### src/rtl/set_mode_controller.sv
// rtl/set_mode_controller.sv - set-mode FSM for a BCD clock: key sync/press detect, field loads, timeout, blink
// Optional feature macro: SET_MODE_CONTROLLER_DEBOUNCE_EN (builds the per-key debounce counters).
module set_mode_controller #(
  parameter int DEBOUNCE_CYCLES = 500000,
  parameter int TIMEOUT_CYCLES  = 500000000,
  parameter int BLINK_CYCLES    = 12500000
) (
  input  logic       CLOCK_50,
  input  logic       RESET,
  input  logic       KEY0,
  input  logic       KEY1,
  input  logic       ALARM_SEL,
  input  logic [7:0] SET_IN,
  output logic       SET_TIME,
  output logic       SET_ALARM,
  output logic [1:0] FIELD_SEL,
  output logic       LOAD_STB,
  output logic [7:0] LOAD_VAL,
  output logic       LOAD_ERR,
  output logic       DISP_SEL,
  output logic       BLINK
);

  localparam int TW = (TIMEOUT_CYCLES > 1) ? $clog2(TIMEOUT_CYCLES) : 1;
  localparam int BW = (BLINK_CYCLES > 1) ? $clog2(BLINK_CYCLES) : 1;

  typedef enum logic [2:0] {
    S_RUN    = 3'd0,
    S_T_HOUR = 3'd1,
    S_T_MIN  = 3'd2,
    S_A_HOUR = 3'd3,
    S_A_MIN  = 3'd4
  } state_t;

  // Index 0 is KEY0 (mode), index 1 is KEY1 (load). Keys are active-low.
  logic [1:0] key_raw;
  logic [1:0] sync1_q, sync2_q;
  logic [1:0] lvl_q;
  logic [1:0] press_q;

  assign key_raw = {KEY1, KEY0};

  // Two-flop synchronizer. Resets to "pressed" so a key held through reset
  // must be seen released before it can produce a press.
  always_ff @(posedge CLOCK_50 or posedge RESET) begin
    if (RESET) begin
      sync1_q <= 2'b00;
      sync2_q <= 2'b00;
    end else begin
      sync1_q <= key_raw;
      sync2_q <= sync1_q;
    end
  end

`ifdef SET_MODE_CONTROLLER_DEBOUNCE_EN
  localparam int DW = (DEBOUNCE_CYCLES > 1) ? $clog2(DEBOUNCE_CYCLES) : 1;
  logic [1:0][DW-1:0] db_cnt_q;

  // Debounce: level follows the synchronized key only after it has differed for DEBOUNCE_CYCLES cycles.
  always_ff @(posedge CLOCK_50 or posedge RESET) begin
    if (RESET) begin
      db_cnt_q <= '0;
      lvl_q    <= 2'b00;
      press_q  <= 2'b00;
    end else begin
      for (int i = 0; i < 2; i++) begin
        press_q[i] <= 1'b0;
        if (sync2_q[i] == lvl_q[i]) begin
          db_cnt_q[i] <= '0;
        end else if (db_cnt_q[i] == DW'(DEBOUNCE_CYCLES - 1)) begin
          db_cnt_q[i] <= '0;
          lvl_q[i]    <= sync2_q[i];
          press_q[i]  <= ~sync2_q[i];
        end else begin
          db_cnt_q[i] <= db_cnt_q[i] + 1'b1;
        end
      end
    end
  end
`else
  // No debounce: press is the registered falling edge of the synchronized key.
  always_ff @(posedge CLOCK_50 or posedge RESET) begin
    if (RESET) begin
      lvl_q   <= 2'b00;
      press_q <= 2'b00;
    end else begin
      lvl_q   <= sync2_q;
      press_q <= lvl_q & ~sync2_q;
    end
  end
`endif

  state_t        state_q, state_d;
  logic [TW-1:0] to_cnt_q;
  logic [BW-1:0] blink_cnt_q;
  logic          blink_q;
  logic          stb_q, stb_d, err_q, err_d;
  logic [7:0]    load_val_q, val_d;
  logic          set_time_q, set_alarm_q;
  logic [1:0]    field_q;
  logic          press0, press1, is_hour, timeout_hit;

  // Packed BCD compares like decimal once both nibbles are valid digits.
  function automatic logic bcd_ok(input logic [7:0] v, input logic [7:0] max_v);
    return (v[3:0] <= 4'd9) && (v[7:4] <= 4'd9) && (v <= max_v);
  endfunction

  assign press0      = press_q[0];
  assign press1      = press_q[1] & ~press_q[0];  // mode key wins a tie
  assign is_hour     = (state_q == S_T_HOUR) || (state_q == S_A_HOUR);
  assign timeout_hit = (state_q != S_RUN) && (to_cnt_q == TW'(TIMEOUT_CYCLES - 1));

  // Next-state and load decision.
  always_comb begin
    state_d = state_q;
    stb_d   = 1'b0;
    err_d   = 1'b0;
    val_d   = load_val_q;
    if (state_q == S_RUN) begin
      if (press0) state_d = ALARM_SEL ? S_A_HOUR : S_T_HOUR;
    end else if (timeout_hit) begin
      state_d = S_RUN;
    end else if (press0) begin
      case (state_q)
        S_T_HOUR: state_d = S_T_MIN;
        S_A_HOUR: state_d = S_A_MIN;
        default:  state_d = S_RUN;
      endcase
    end else if (press1) begin
      if (bcd_ok(SET_IN, is_hour ? 8'h23 : 8'h59)) begin
        stb_d = 1'b1;
        val_d = SET_IN;
      end else begin
        err_d = 1'b1;
      end
    end
  end

  // State and output registers; outputs decode the next state so they move with it.
  always_ff @(posedge CLOCK_50 or posedge RESET) begin
    if (RESET) begin
      state_q     <= S_RUN;
      stb_q       <= 1'b0;
      err_q       <= 1'b0;
      load_val_q  <= 8'h00;
      set_time_q  <= 1'b0;
      set_alarm_q <= 1'b0;
      field_q     <= 2'b00;
    end else begin
      state_q     <= state_d;
      stb_q       <= stb_d;
      err_q       <= err_d;
      load_val_q  <= val_d;
      set_time_q  <= (state_d == S_T_HOUR) || (state_d == S_T_MIN);
      set_alarm_q <= (state_d == S_A_HOUR) || (state_d == S_A_MIN);
      field_q     <= ((state_d == S_T_HOUR) || (state_d == S_A_HOUR)) ? 2'b01 :
                     ((state_d == S_T_MIN)  || (state_d == S_A_MIN))  ? 2'b10 : 2'b00;
    end
  end

  // Idle timeout: restarts on entry, on state change and on every press.
  always_ff @(posedge CLOCK_50 or posedge RESET) begin
    if (RESET) begin
      to_cnt_q <= '0;
    end else if ((state_d == S_RUN) || (state_d != state_q) || (press_q != 2'b00)) begin
      to_cnt_q <= '0;
    end else begin
      to_cnt_q <= to_cnt_q + 1'b1;
    end
  end

  // Blink generator: restarts low on every state change, idle in RUN.
  always_ff @(posedge CLOCK_50 or posedge RESET) begin
    if (RESET) begin
      blink_cnt_q <= '0;
      blink_q     <= 1'b0;
    end else if ((state_d == S_RUN) || (state_d != state_q)) begin
      blink_cnt_q <= '0;
      blink_q     <= 1'b0;
    end else if (blink_cnt_q == BW'(BLINK_CYCLES - 1)) begin
      blink_cnt_q <= '0;
      blink_q     <= ~blink_q;
    end else begin
      blink_cnt_q <= blink_cnt_q + 1'b1;
    end
  end

  assign SET_TIME  = set_time_q;
  assign SET_ALARM = set_alarm_q;
  assign DISP_SEL  = set_alarm_q;
  assign FIELD_SEL = field_q;
  assign LOAD_STB  = stb_q;
  assign LOAD_ERR  = err_q;
  assign LOAD_VAL  = load_val_q;
  assign BLINK     = blink_q;

endmodule

### config.mk
export PLATFORM = asap7
export DESIGN_NAME = set_mode_controller
export DESIGN_NICKNAME = d
export VERILOG_FILES = /design/src/rtl/set_mode_controller.sv
export SDC_FILE = /design/constraint.sdc
export NUM_CORES = 1
export LEC_CHECK = 0
export ABC_AREA = 0
export BUFFER_PORTS_ARGS = -buffer_cell BUFx2_ASAP7_75t_R
export CORE_AREA = 1 1 13 13.2
export CORNER = BC
export CTS_BUF_LIST = BUFx4_ASAP7_75t_R
export CTS_CLUSTER_SIZE = 10
export DETAILED_ROUTE_END_ITERATION = 10
export DIE_AREA = 0 0 14 14.2
export GPL_TIMING_DRIVEN = 0
export PLACE_DENSITY_LB_ADDON = 0.05
export SLEW_MARGIN = 5
export SYNTH_ARGS = -nofsm -noshare
export SYNTH_HDL_FRONTEND = slang
export SYNTH_SLANG_ARGS = --single-unit
### constraint.sdc
# times in ps, capacitances in fF
create_clock -name CLOCK_50 -period 569 [get_ports CLOCK_50]
set_clock_uncertainty 10 [all_clocks]
set_input_delay 56.9 -clock CLOCK_50 [delete_from_list [all_inputs] [get_ports CLOCK_50]]
set_output_delay 56.9 -clock CLOCK_50 [all_outputs]
set_load 1 [all_outputs]
==> results of run 1 <==
timing repair:
item,CTS,global route
endpoints found under the hold margin,2,0
hold buffers,2,0
endpoints found under the setup margin,0,0
resized for setup,0,0
layout make-up:
cell class / count / area share [%]
Clock inverter: 7 / 1.26
Buffer: 14 / 1.74
Tie cell: 79 / 5.16
Sequential cell: 79 / 44.7
Clock buffer: 9 / 1.37
Tap cell: 88 / 3.83
Timing Repair Buffer: 32 / 4.22
Inverter: 35 / 2.31
Multi-Input combinational cell: 237 / 35.4
cell families (layout without fill, tap and decap cells):
group                  after synthesis  after routing
AND/OR/NAND/NOR                    182            182
AO/OA/AOI/OAI                       45             45
XOR/XNOR                            10             10
flip-flops                          79             79
other                                1             79
buffers and inverters               49             97
through the flow:
| step | std cells | total power, uW |
|---|---|---|
| floorplan | 444 | 325 |
| global placement | 560 | 363 |
| detailed placement | 562 | 365 |
| CTS | 580 | 495 |
| global route | 580 | 510 |
| finish | 580 | 488 |
metal layers:
| layer | global-route usage (%) | up-vias | wire (um) |
|---|---|---|---|
| M2 | 14.4 | 2116 | 412 |
| M1 | - | 1427 | - |
| M6 | 0 | 0 | 0 |
| M5 | 2.33 | 0 | 22 |
| M7 | 0 | - | 0 |
| M3 | 11.9 | 143 | 452 |
| M4 | 1.56 | 19 | 60 |
registers in the layout, indices dropped and copies added (netlist names), 3 cells and up:
| register | cells |
|---|---|
| LOAD_VAL | 8 |
| blink_cnt_q | 24 |
| to_cnt_q | 29 |
| state_q | 3 |
layout by cell type, fill, tap and decap left out, types with 3 or more instances in the layout:
cell	instances
AND4x1	6
OA211x2	8
TIEHIx1	79
NAND2x1	27
OR5x1	4
OR4x1	19
OA21x2	11
OAI21x1	16
BUFx4	9
OR2x2	16
BUFx2	42
DFFASRHQNx1	79
AND3x1	46
INVx1	34
XOR2x2	9
OR3x1	31
NOR2x1	11
AO21x1	5
INVx5	3
AND2x2	12
critical path, cell delays in order (launching register included):
cell	delay (ps)
DFFASRHQNx1	57
OR4x2	44
OR4x1	31
BUFx6f	16
OR5x2	49
BUFx6f	21
OAI21x1	9
AND3x2	20
report_power, final:
part           internal, uW  switching, uW
registers               177           15.7
clock network          46.5           82.8
logic                  77.0           88.9
worst paths after layout:
kind	startpoint	end	cells past startpoint
setup reg to reg	blink_cnt_q[0]	blink_cnt_q[23]	7
min in group asynchronous	RESET	press_q[0]	2
hold / removal	KEY1	sync1_q[1]	2
hold reg to reg	sync1_q[1]	sync2_q[1]	1
max in group asynchronous	RESET	to_cnt_q[15]	3
setup / recovery	blink_cnt_q[0]	blink_cnt_q[23]	7
==> flow_summary.yaml, run 1 <==
clock_tree:
  cts_root_buf: "BUFx4"
  clkTransAtPathRegs_ps: 21
  cts_setup_buffers: 0
  tritoncts: "done"
  cts.sinks: 79
  clk_latency_ps: 49
  cts_buffers: 9
  cts_max_level: 3
  cts_buffer_depth: 2
grt:
  grt_pass1_vias: 3387
  grt_max_degree: 32
  grt_overflow_total: 0
  grt_pass1_wl_um: 1570
  groute.usage.overall_pct: 6.14
layout:
  nNetsFinal: 500
  fill_cells: 759
  fin_util_pct: 47.2
  area_growth_pct: 18.8
  fin_area_um2: 67.0
  multi_input_area_um2: 23.7
  drive_above_1_share_pct: 25.8
  diodes: 0
  register_area_um2: 29.9
logic_synthesis:
  yosysMostFrequentCell: "DFFASRHQNx1"
  synth_area_leaders: "DFFASRHQNx1 (53%), AND3x1 (7.1%), OR3x1 (4.8%)"
  synth_cells: 366
  ys_seq_elements: 79
  synth-xor-area-share_pct: 2.84
  synth_compound_area_share_pct: 9.33
  synth_top_area_share_pct: 53.1
  synth_async_sr_flop_share_pct: 100
  synth_fa_ha_area_share_pct: 0
  yosys_warnings: 1
  synth_comb_area_leader: "simple AND/OR/NAND/NOR gates"
  syn_avg_cell_area_um2: 0.154
  yosysSeqAreaShare_pct: 53.1
  synthSimpleGateAreaFrac_pct: 29.9
  syn_area_um2: 56.4
  synthTopCellsByCount: "DFFASRHQNx1 (79), AND3x1 (46), INVx1 (35)"
  yosysTopAreaCell: "DFFASRHQNx1"
  ys.flop_type: "DFFASRHQNx1"
  ys_types: 30
drt:
  ant_nets: 0
  dr.first_iter.drc_count: 53
  drcViolationCount: 0
  dr.pass1.iters: 4
  dr_total_vias: 3705
  routed_wl_um: 947
  post_drt_via_cell_ratio: 6.39
  wire_per_inst_um: 1.63
sta:
  timing.final.ws_setup_ps: 294
  slew_headroom_pct: 72.1
  fmax_mhz: 3630
  drv_slew: 0
  fin_crit_ps: 275
  setup_viol: 0
  rsz0062_at_grt: "no"
  holdWs_ps: 6.65
  setup_tns_ps: 0
  fin_crit_sh_pct: 48.4
  tightest_slew_ps: 89.2
  final_hold_viol_count: 0
worst_setup_path:
  worst-path-max-fanout: 10
  crit_type: "flop to flop"
  crit_path_end_kind: "flop"
  arrival_ps: 300
  startpoint_type: "flop"
  worstPathRequired_ps: 593
  r2r_setup_slack_ps: 294
placed_design:
  gp_congestion: 0.507
  dp_slack_ps: 300
  placed_cell_area_um2: 65.1
  hpwl_um: 674
  io_buffers: 28
die:
  core-area_um2: 142
  dieArea_um2: 199
  die_w_um: 14
  ios: 29
  start_util_pct: 39.8
  row_count: 44
  die_y_um: 14.2
power_and_ir_drop:
  ir_drop_uv: 1770
  p_leak_uw: 0.0294
  pwr_density_cell_nw_per_um2: 7290
min_path:
  hold_class: "input port to flop"
run_status:
  status: "finished, final reports clean"
run:
  drv_cap: 0
(Power assumes the default switching activity.)
==> run 2: changes to the inputs <==
clock period = 251 ps   (was 569 ps; I/O delays follow)
==> run 2 against run 1 <==
  * Final cell count grew 6.0%
  * Via count rose by 5.8%
  * Sequential share of layout area fell by 1.6 points
  * Die area unchanged
  * Power increased by 130%
  * Critical path depth unchanged
  * Worst setup slack worse by 290 ps
  * Fmax increased by 13%
  * Hold slack worse by 2.1 ps
  * Sequential power increased by 120%
==> flow_summary.yaml, run 2 (synthesized netlist as in run 1, its figures left out) <==
power_and_ir_drop:
  clockPowerShare_pct: 24.0
  p_total_uw: 1120
  p_int_uw: 709
  switching_share_pct: 36.8
  switching_power_uw: 413
  p_leak_uw: 0.0328
  ir_drop_uv: 4320
  comb_power_share_pct: 37.8
  pwr_density_cell_nw_per_um2: 16100
  power_frac_seq_pct: 38.2
worst_setup_path:
  worst-path-max-fanout: 10
  crit_start: "blink_cnt_q[6]"
  crit_path_end_kind: "flop"
  worstPathRequired_ps: 275
  rr_worst_depth: 7
  crit_type: "flop to flop"
  r2r_start: "blink_cnt_q[6]"
  arrival_ps: 268
  startpoint_type: "flop"
sta:
  final_hold_viol_count: 0
  drv_slew: 0
  fmax_mhz: 4100
  tightest_slew_ps: 90.0
  fin_crit_sh_pct: 97.2
  timing.final.ws_setup_ps: 7.12
  fin_crit_ps: 244
  slew_headroom_pct: 71.9
  rsz0062_at_grt: "no"
  holdWs_ps: 4.52
  setup_viol: 0
layout:
  diodes: 0
  nNetsFinal: 536
  fin_util_pct: 49.0
  final_cell_mix: "DFFASRHQNx1 (79), TIEHIx1 (79), BUFx2 (57)"
  drive_above_1_share_pct: 31.1
  top_register: "to_cnt_q"
  largest_reg_flops: 29
  area_growth_pct: 23.3
grt:
  grt_pass1_vias: 3774
  grt_overflow_total: 0
  groute.usage.overall_pct: 6.73
  grt_max_degree: 32
  grt_pass1_wl_um: 1700
clock_tree:
  tritoncts: "done"
  cts_root_buf: "BUFx4"
  cts_buffers: 9
  clk_latency_ps: 47
  clkTransAtPathRegs_ps: 19
  cts.sinks: 79
  cts_max_level: 3
  cts_buffer_depth: 2
placed_design:
  gp_congestion: 0.505
  io_buffers: 28
  dp_slack_ps: -17.9
  hpwl_um: 706
drt:
  wire_per_inst_um: 1.69
  ant_nets: 0
  post_drt_via_cell_ratio: 6.38
  dr_total_vias: 3921
  wl_m4_um: 54
  drcViolationCount: 0
  dr_wl_m3_um: 518
  routed_wl_um: 1040
  dr.first_iter.drc_count: 108
  drt-m2-wl_um: 428
  dr.pass1.iters: 4
die:
  ios: 29
  row_count: 44
  core-area_um2: 142
  start_util_pct: 39.8
  dieArea_um2: 199
  die_y_um: 14.2
  die_w_um: 14
run:
  drv_cap: 0
run_status:
  status: "finished, final reports clean"
min_path:
  hold_class: "input port to async pin"
==> run 2: worst paths after layout <==
kind                                   endpoint  slack, ps
worst max-delay path            blink_cnt_q[23]          7
worst min-delay path            blink_cnt_q[10]          5
worst max register to register  blink_cnt_q[23]          7
worst min register to register       sync2_q[0]         22
max in group asynchronous            press_q[0]        143
min in group CLOCK_50                state_q[1]          6
==> run 2: worst max-delay path: stages, from the launching register on <==
cell and delay [ps]:
DFFASRHQNx1 46, OR4x1 33, OR4x1 30, BUFx6f 16, OR5x2 42, BUFx6f 21
OAI21x1 9, AND3x2 21
==> run 2: power groups by stage <==
stage | Sequential [uW] | Clock (uW) | Combinational, uW
detailed placement | 450 | 0 | 380
CTS | 429 | 279 | 425
global placement | 450 | 0 | 374
finish | 428 | 270 | 423
floorplan | 446 | 0 | 292
global route | 431 | 292 | 449
==> run 2: what timing repair did <==
action	4_1_cts	5_1_grt
setup buffers	16	3
pin swaps	1	2
resized for setup	1	3
endpoints found under the setup margin	16	11
hold buffers	19	0
hold endpoints to repair	36	0
==> run 2: per-stage QoR <==
step                      std cells  area, um2  TNS, ps
after floorplan                 444       59.8    -26.1
after global routing            615       69.5        0
after detailed placement        562       65.1     -107
after CTS                       612       69.2        0
final                           615       69.5        0
after global placement          560       64.4    -91.9
==> run 2: layout make-up <==
type | instances | area [um2]
sequential | 79 | 29.9
fill | 752 | 72.2
timing repair buffer | 68 | 5.73
clock inverter | 5 | 0.335
clock buffer | 10 | 1.02
tie | 79 | 3.46
multi-input combinational | 237 | 23.7
inverter | 35 | 1.55
tap | 88 | 2.57
buffer | 14 | 1.20
==> run 2: routing by layer <==
metal | vias up | part of all wire (%) | GRT usage [%]
M6 | 0 | 0 | 0
M7 | - | 0 | 0
M3 | 146 | 50 | 13.7
M4 | 32 | 5.2 | 1.70
M1 | 1498 | - | -
M5 | 0 | 3.6 | 2.63
M2 | 2245 | 41 | 14.9
==> run 3: changes to the inputs <==
ABC_AREA = 1   (was 0)
CORE_AREA = 1 1 14.1 14.3   (was 1 1 13 13.2)
DIE_AREA = 0 0 15.1 15.3   (was 0 0 14 14.2)
==> run 3 against run 2 <==
  * Sequential power grew 2%
  * Clock power down 5%
  * Non-clock buffer count decreased by 11
  * Routed wire length grew 6.1%
  * Critical path depth grew 1
  * Largest power group is now combinational cells
==> flow_summary.yaml, run 3 <==
run_status:
  status: "finished, final reports clean"
clock_tree:
  cts_root_buf: "BUFx4"
  tritoncts: "done"
  cts_buffers: 9
  clk_latency_ps: 47
  cts_buffer_depth: 2
  clkTransAtPathRegs_ps: 17
  cts.sinks: 79
  cts_max_level: 3
drt:
  dr_total_vias: 4125
  routed_wl_um: 1100
  dr.pass1.iters: 3
  dr_wl_m3_um: 536
  post_drt_via_cell_ratio: 5.77
  drcViolationCount: 0
  wire_per_inst_um: 1.54
  dr.first_iter.drc_count: 104
  drt-m2-wl_um: 501
  ant_nets: 0
  wl_m4_um: 42
worst_setup_path:
  arrival_ps: 267
  path_cells: "AND3x1 -> NOR2x1 -> NAND3x2 -> OAI21x1 -> NOR2x2 -> NAND2x2 -> BUFx12f -> NOR3x2"
  worstPathRequired_ps: 274
  crit_type: "flop to flop"
  crit_path_end_kind: "flop"
  startpoint_type: "flop"
  critPathBufInv: 1
  max_stage_delay_ps: 58
  crit_slowest_cell: "DFFASRHQNx1"
  cp_top_family: "simple AND/OR/NAND/NOR gates"
  worst-path-max-fanout: 10
power_and_ir_drop:
  ir_drop_uv: 4310
  pwr_density_cell_nw_per_um2: 14500
  p_leak_uw: 0.0364
grt:
  grt_pass1_vias: 3878
  grt_max_degree: 35
  groute.usage.overall_pct: 6.19
  grt_overflow_total: 0
  grt_pass1_wl_um: 1840
layout:
  top_register: "to_cnt_q"
  diodes: 0
  largest_reg_flops: 29
  area_growth_pct: 19.7
  final_cell_mix: "NOR2x1 (84), DFFASRHQNx1 (79), TIEHIx1 (79)"
  final_common_cell: "NOR2x1"
  drive_above_1_share_pct: 25.4
  nNetsFinal: 630
  fin_util_pct: 47.6
die:
  ios: 29
  core-area_um2: 169
  die_y_um: 15.3
  start_util_pct: 39.8
  dieArea_um2: 231
  die_w_um: 15.1
  row_count: 48
sta:
  final_hold_viol_count: 0
  fin_crit_sh_pct: 97.1
  tightest_slew_ps: 79.5
  setup_viol: 0
  fmax_mhz: 4100
  fin_crit_ps: 244
  timing.final.ws_setup_ps: 7.22
  rsz0062_at_grt: "yes"
  slew_headroom_pct: 75.1
  drv_slew: 0
placed_design:
  gp_congestion: 0.525
  dp_slack_ps: -11.0
  io_buffers: 28
  hpwl_um: 812
logic_synthesis:
  synth_top_area_share_pct: 44.5
  synthTopCellsByCount: "NOR2x1 (84), DFFASRHQNx1 (79), INVx1 (76)"
  syn_area_um2: 67.3
  synth_area_leaders: "DFFASRHQNx1 (44%), NOR2x1 (11%), NAND2x1 (6.0%)"
  syn_avg_cell_area_um2: 0.145
  yosys_warnings: 1
  ys_types: 27
  yosysTopAreaCell: "DFFASRHQNx1"
  yosysSeqAreaShare_pct: 44.5
  synth_async_sr_flop_share_pct: 100
  yosysMostFrequentCell: "NOR2x1"
  ys.flop_type: "DFFASRHQNx1"
  synth_cells: 464
  ys_seq_elements: 79
min_path:
  hold_class: "input port to async pin"
run:
  drv_cap: 0
[run 3: final timing paths]
kind | start | to | slack (ps) | cells after the start
worst max-delay path | state_q[0] | to_cnt_q[21] | 7 | 8
worst min-delay path | RESET | sync1_q[1] | 2 | 4
worst max register to register | state_q[0] | to_cnt_q[21] | 7 | 8
worst min register to register | sync1_q[1] | sync2_q[1] | 21 | 1
max in group asynchronous | RESET | LOAD_VAL[4] | 151 | 6
min in group CLOCK_50 | SET_IN[0] | LOAD_VAL[0] | 3 | 5
[run 3: where the power goes]
group | internal [uW] | switching, uW | total (uW)
combinational | 174 | 298 | 471
sequential | 397 | 40.5 | 438
clock | 99.8 | 157 | 257
[run 3: per-layer routing]
layer / global-route usage [%] / part of all wire [%] / up-vias
M4: 1.30 / 3.8 / 23
M2: 14.9 / 46 / 2357
M7: 0 / 0 / -
M5: 1.97 / 2.0 / 0
M3: 12.1 / 49 / 92
M1: - / - / 1653
M6: 0 / 0 / 0
[run 3: kinds of logic after synthesis]
family,count (synthesis),synth area share (%)
other,1,0.0650
buffers and inverters,83,6.30
and+or+nand+nor,231,36.0
AOI/OAI and AO/OA,47,7.64
xor gates and xnor gates,23,5.48
DFF,79,44.5
[run 3: timing repair]
item | CTS | global route
setup endpoints to repair | 30 | 45
hold buffers | 26 | 0
cloned | 0 | 0
pin swaps | 1 | 6
hold endpoints to repair | 31 | 0
resized for setup | 3 | 5
setup buffers | 1 | 7
[run 3: area by class of cell]
type | count | area, um2
Timing Repair Buffer | 64 | 5.31
Sequential cell | 79 | 29.9
Multi-Input combinational cell | 301 | 33.5
Fill cell | 900 | 88.8
Buffer | 7 | 0.977
Inverter | 76 | 3.34
Tie cell | 79 | 3.46
Clock buffer | 10 | 1.02
Clock inverter | 3 | 0.190
Tap cell | 96 | 2.80
[run 3: stage by stage]
stage / area [um2] / total power (uW) / TNS, ps / hold slack, ps / std cells
2_1_floorplan: 70.7 / 809 / 0 / 5.13 / 542
5_1_grt: 80.6 / 1220 / -9.95 / 1.15 / 715
6_report: 80.6 / 1170 / 0 / 2.35 / 715
3_3_place_gp: 75.6 / 895 / -96.8 / 16.2 / 666
4_1_cts: 79.6 / 1170 / -1.01 / 1.16 / 708
3_5_place_dp: 76.2 / 901 / -156 / 16.3 / 668
[run 3: worst register-to-register path: stages, from the launching register on]
cell,delay [ps]
DFFASRHQNx1,58
AND3x1,36
NOR2x1,21
NAND3x2,19
OAI21x1,15
NOR2x2,18
NAND2x2,15
BUFx12f,21
NOR3x2,19
